$ cat config.mk
export PLATFORM = ihp-sg13g2
export DESIGN_NAME = score_hand
export DESIGN_NICKNAME = d
export VERILOG_FILES = /design/src/rtl/baccarat_pkg.sv /design/src/rtl/card_value.sv /design/src/rtl/score_hand.sv
export SDC_FILE = /design/constraint.sdc
export NUM_CORES = 1
export LEC_CHECK = 0
export BUFFER_PORTS_ARGS = -buffer_cell sg13g2_buf_2
export CORE_ASPECT_RATIO = 1.75
export CORE_UTILIZATION = 25
export CTS_BUF_LIST = sg13g2_buf_2 sg13g2_buf_4 sg13g2_buf_8
export CTS_CLUSTER_SIZE = 5
export DETAILED_ROUTE_END_ITERATION = 8
export SYNTH_ARGS = -nofsm -noshare
export SYNTH_HDL_FRONTEND = slang
export SYNTH_SLANG_ARGS = --single-unit
$ cat constraint.sdc
create_clock -name clk -period 2.04 [get_ports clk]
set_input_delay 0 -clock clk [delete_from_list [all_inputs] [get_ports clk]]
set_output_delay 0 -clock clk [all_outputs]
set_load 0.01 [all_outputs]
$ cat src/rtl/baccarat_pkg.sv
// Shared Baccarat datapath types, card code constants and helpers.
// Imported by the hand scorer and its card value decoder.
package baccarat_pkg;

    localparam int CARD_W  = 4;
    localparam int SCORE_W = 4;

    typedef logic [CARD_W-1:0]  card_t;
    typedef logic [SCORE_W-1:0] score_t;

    localparam card_t CARD_NONE  = 4'd0;
    localparam card_t CARD_ACE   = 4'd1;
    localparam card_t CARD_TEN   = 4'd10;
    localparam card_t CARD_JACK  = 4'd11;
    localparam card_t CARD_QUEEN = 4'd12;
    localparam card_t CARD_KING  = 4'd13;

    // Operand never exceeds 27, so at most two subtractions of 10.
    function automatic score_t mod10(input logic [4:0] x);
        logic [4:0] r;
        r = x;
        if (r >= 5'd20) begin
            r = r - 5'd20;
        end else if (r >= 5'd10) begin
            r = r - 5'd10;
        end
        return r[SCORE_W-1:0];
    endfunction

endpackage

$ cat src/rtl/card_value.sv
// Combinational card code to Baccarat point value decoder.
// Ports: code (card code in), value (points 0..9 out), illegal (code 14/15).
module card_value
    import baccarat_pkg::*;
(
    input  card_t  code,
    output score_t value,
    output logic   illegal
);

    always_comb begin
        value   = '0;
        illegal = 1'b0;
        if (code > CARD_KING) begin
            illegal = 1'b1;
        end else if (code < CARD_TEN) begin
            // Covers CARD_NONE, CARD_ACE and pips; tens and faces stay 0.
            value = code;
        end
    end

endmodule

$ cat src/rtl/score_hand.sv
// Baccarat hand scorer: registered total, two-card total, natural and
// illegal-card flags with one clock of latency.
// Ports: clk, reset (sync, active-high), in_valid, card1..card3 in;
//        total, two_card_total, natural, bad_card, out_valid out.
module score_hand
    import baccarat_pkg::*;
(
    input  logic                clk,
    input  logic                reset,
    input  logic                in_valid,
    input  logic [CARD_W-1:0]   card1,
    input  logic [CARD_W-1:0]   card2,
    input  logic [CARD_W-1:0]   card3,
    output logic [SCORE_W-1:0]  total,
    output logic [SCORE_W-1:0]  two_card_total,
    output logic                natural,
    output logic                bad_card,
    output logic                out_valid
);

    score_t v1, v2, v3;
    logic   ill1, ill2, ill3;

    card_value u_cv1 (.code(card1), .value(v1), .illegal(ill1));
    card_value u_cv2 (.code(card2), .value(v2), .illegal(ill2));
    card_value u_cv3 (.code(card3), .value(v3), .illegal(ill3));

    logic [4:0] sum2;
    logic [4:0] sum3;
    score_t     two_mod;
    score_t     tot_mod;

    score_t total_q, total_d;
    score_t two_q, two_d;
    logic   natural_q, natural_d;
    logic   bad_q, bad_d;
    logic   valid_q, valid_d;

    always_comb begin
        sum2    = {1'b0, v1} + {1'b0, v2};
        sum3    = sum2 + {1'b0, v3};
        two_mod = mod10(sum2);
        tot_mod = mod10(sum3);

        // Hold results when no sample is presented.
        total_d   = total_q;
        two_d     = two_q;
        natural_d = natural_q;
        bad_d     = bad_q;
        valid_d   = in_valid;

        if (in_valid) begin
            total_d   = tot_mod;
            two_d     = two_mod;
            natural_d = (two_mod >= 4'd8) && (v3 == '0);
            bad_d     = ill1 | ill2 | ill3;
        end
    end

    always_ff @(posedge clk) begin
        if (reset) begin
            total_q   <= '0;
            two_q     <= '0;
            natural_q <= 1'b0;
            bad_q     <= 1'b0;
            valid_q   <= 1'b0;
        end else begin
            total_q   <= total_d;
            two_q     <= two_d;
            natural_q <= natural_d;
            bad_q     <= bad_d;
            valid_q   <= valid_d;
        end
    end

    assign total          = total_q;
    assign two_card_total = two_q;
    assign natural        = natural_q;
    assign bad_card       = bad_q;
    assign out_valid      = valid_q;

endmodule

==> reports/metrics.json <==
{
  "worstPathMaxFanout": 6,
  "clkSinkCount": 11,
  "area_growth_syn_to_layout_pct": 19.9,
  "finalHoldWorstSlack_ns": 0.0702,
  "worst-endpoint-arrival_ns": 1.74,
  "detail-route-antenna-nets": 0,
  "clock_buffers_created_by_tritoncts": 3,
  "postSynthCellCount": 148,
  "final_period_minus_worst_setup_slack_ns": 1.69,
  "worstSetupPathType": "in -> reg",
  "post_synth_instance_area_um2": 1860,
  "detailroute.wirelength.metal4_um": 102,
  "rsz0062_at_grt": "no",
  "metal3_length_um": 1550,
  "tap-cell-count": 0,
  "ys_seq_area_frac": 0.290,
  "synth_area_leader_cell": "sg13g2_dfrbpq_1",
  "core_area_um2": 7100,
  "cell_types_with_the_largest_area_share_after_synthesis": "sg13g2_dfrbpq_1 29%, sg13g2_o21ai_1 7.8%, sg13g2_nand2_1 5.5%, sg13g2_xnor2_1 5.5%, sg13g2_a21oi_1 5.4%",
  "finalWirelength_um": 3650,
  "pre_cts_setup_slack_ns": 0.177,
  "drcViolationCount": 0,
  "hold_violations": 0,
  "hold_path.class": "in -> reg",
  "type_of_element_launching_the_critical_path": "input port",
  "fanout_violations": 0,
  "floorplan.io_pins": 26,
  "power_leakage_nw": 307,
  "tritoncts": "built",
  "design.final.nets": 205,
  "cp.required_ns": 2.09,
  "post-route-period-util": 0.827,
  "route.detailed.wl_per_inst_um": 19.3,
  "fin_clk_skew_ns": 0,
  "detailedRoute.firstIterationViolations": 98,
  "die_w_um": 100,
  "ctsHtreeMaxLevel": 1,
  "synth_warnings": 1,
  "final.setup.tns_ns": 0,
  "clock_transition_at_the_registers_of_the_reported_paths_ns": 0.04,
  "metal2_wire_length_um": 1990,
  "power_density_normalized_to_cell_area_nw_per_um2": 265,
  "root_buffer": "sg13g2_buf_4",
  "fraction_of_layout_cells_with_a_size_suffix_above_1": 0.180,
  "p_total_mw": 0.589,
  "antenna_found_initial": 0,
  "grt_pass1_wl_um": 5750,
  "grt_pass1_vias": 1038,
  "die_height_um": 149,
  "synth.top_cell.area_share": 0.290,
  "post-cts-setup-buffer-count": 0,
  "netlist-cell-type-count": 32,
  "count_of_maximum_capacitance_violations": 0,
  "timing.final.ws_setup_ns": 0.353,
  "ctsHoldBuffers": 1,
  "floorplan.rows": 29,
  "source_to_sink_clock_delay_at_the_later_pin_of_the_worst_skew_pair_ns": 0.17,
  "postCtsResizedCells": 0,
  "final_setup_violation_count": 0,
  "clock.fmax_mhz": 593,
  "outcome": "complete, no violations",
  "clockBufferDepth": 2,
  "tightest_slew_ns": 0.343,
  "place.port_buffers": 25,
  "via_count": 1097,
  "grt_max_degree": 8,
  "synth_seq_cells": 11,
  "ir_drop_mv": 0.830,
  "die_area_um2": 14900,
  "gpl.final_weighted_congestion": 0.508,
  "endpoint_kind": "flip-flop",
  "vias_per_cell": 5.80,
  "overall_global_routing_resource_usage": 0.0349,
  "dominantRegCellSynth": "sg13g2_dfrbpq_1",
  "start_util": 0.261,
  "dp_hpwl_um": 3140,
  "report.final.slew_viol_count": 0,
  "maxSlewHeadroom": 0.863,
  "avgSynthCellArea_um2": 12.5,
  "antenna_fix_cells": 0,
  "finalInstanceArea_um2": 2230,
  "drt_first_pass_iters": 4,
  "dpl-instance-area_um2": 2160,
  "globalRouteOverflowTotal": 0
}
## flip-flops by register name, indices dropped and copies added, names as in the netlist
signal          flops
total               4
two_card_total      4
bad_card            1
natural             1
out_valid           1
## cell usage in the layout (no fill, tap or decap), types with 7 or more instances in the layout
cell type	netlist	layout
sg13g2_xnor2_1	7	7
sg13g2_buf_2	1	25
sg13g2_a21oi_1	11	11
sg13g2_inv_1	9	10
sg13g2_dfrbpq_1	11	11
sg13g2_nand2_1	14	14
sg13g2_tiehi	1	11
sg13g2_nor2_1	13	13
sg13g2_nor3_1	7	7
sg13g2_nand3_1	11	11
sg13g2_o21ai_1	16	16
## cells in the mapped netlist, types with 3 or more instances
cell type / n
sg13g2_xor2_1: 4
sg13g2_nand4_1: 3
sg13g2_a21oi_1: 11
sg13g2_nor2b_1: 3
sg13g2_nor3_1: 7
sg13g2_dfrbpq_1: 11
sg13g2_a21o_1: 3
sg13g2_xnor2_1: 7
sg13g2_or2_1: 4
sg13g2_nor2_1: 13
sg13g2_nand2b_1: 3
sg13g2_buf_1: 3
sg13g2_inv_1: 9
sg13g2_a221oi_1: 3
sg13g2_o21ai_1: 16
sg13g2_nand2_1: 14
sg13g2_and2_1: 6
sg13g2_nand3_1: 11
## kinds of logic after synthesis
logic type / Yosys count / share of synthesized area
AOI/OAI and AO/OA: 37 / 0.203
buffers and inverters: 13 / 0.0430
xor gates and xnor gates: 11 / 0.0860
and+or+nand+nor: 73 / 0.354
DFF: 11 / 0.290
muxes: 2 / 0.0196
other: 1 / 0.00391
## cell type report
| type | count | area, um^2 |
|---|---|---|
| clock buffers | 3 | 43.5 |
| clock inverters | 1 | 5.44 |
| fillers | 506 | 4880 |
| inverters | 9 | 49.0 |
| multi-input cells | 123 | 1230 |
| flip-flops and latches | 11 | 539 |
| tie cells | 11 | 79.8 |
| repair buffers | 31 | 279 |
## metrics by stage
step,utilization,cells
after CTS,0.313,189
after floorplan,-,158
final,0.313,189
after global routing,0.313,189
after global placement,0.304,184
after detailed placement,0.304,184
## power by group
group	switching, mW	internal [mW]
combinational	0.0974	0.0739
sequential	0.00491	0.312
clock	0.0454	0.0555
total	0.148	0.441
## path summary, 6_finish.rpt
path / cells past startpoint / endpoint / slack [ns] / startpoint
worst min register to register: 2 / total[0] / 0.30 / total[0]
worst max register to register: 2 / total[2] / 1.59 / total[2]
worst max-delay path: 11 / total[2] / 0.35 / card2[2]
worst min-delay path: 3 / two_card_total[3] / 0.07 / in_valid
## metal layers
layer,GRT usage,share of wire,up-vias
Metal1,-,-,596
Metal2,0.0942,0.55,472
Metal3,0.0498,0.43,29
Metal4,0,0.028,0
Metal5,0,0,-
## critical path, cell delays in order
cell and delay (ns):
sg13g2_buf_2 0.08, sg13g2_o21ai_1 0.22, sg13g2_and4_2 0.27, sg13g2_a221oi_1 0.11
sg13g2_xor2_1 0.20, sg13g2_a21o_2 0.17, sg13g2_and3_1 0.12, sg13g2_xnor2_1 0.19
sg13g2_nor3_1 0.09, sg13g2_or4_1 0.22, sg13g2_a21oi_2 0.06
(Power assumes the default switching activity.)
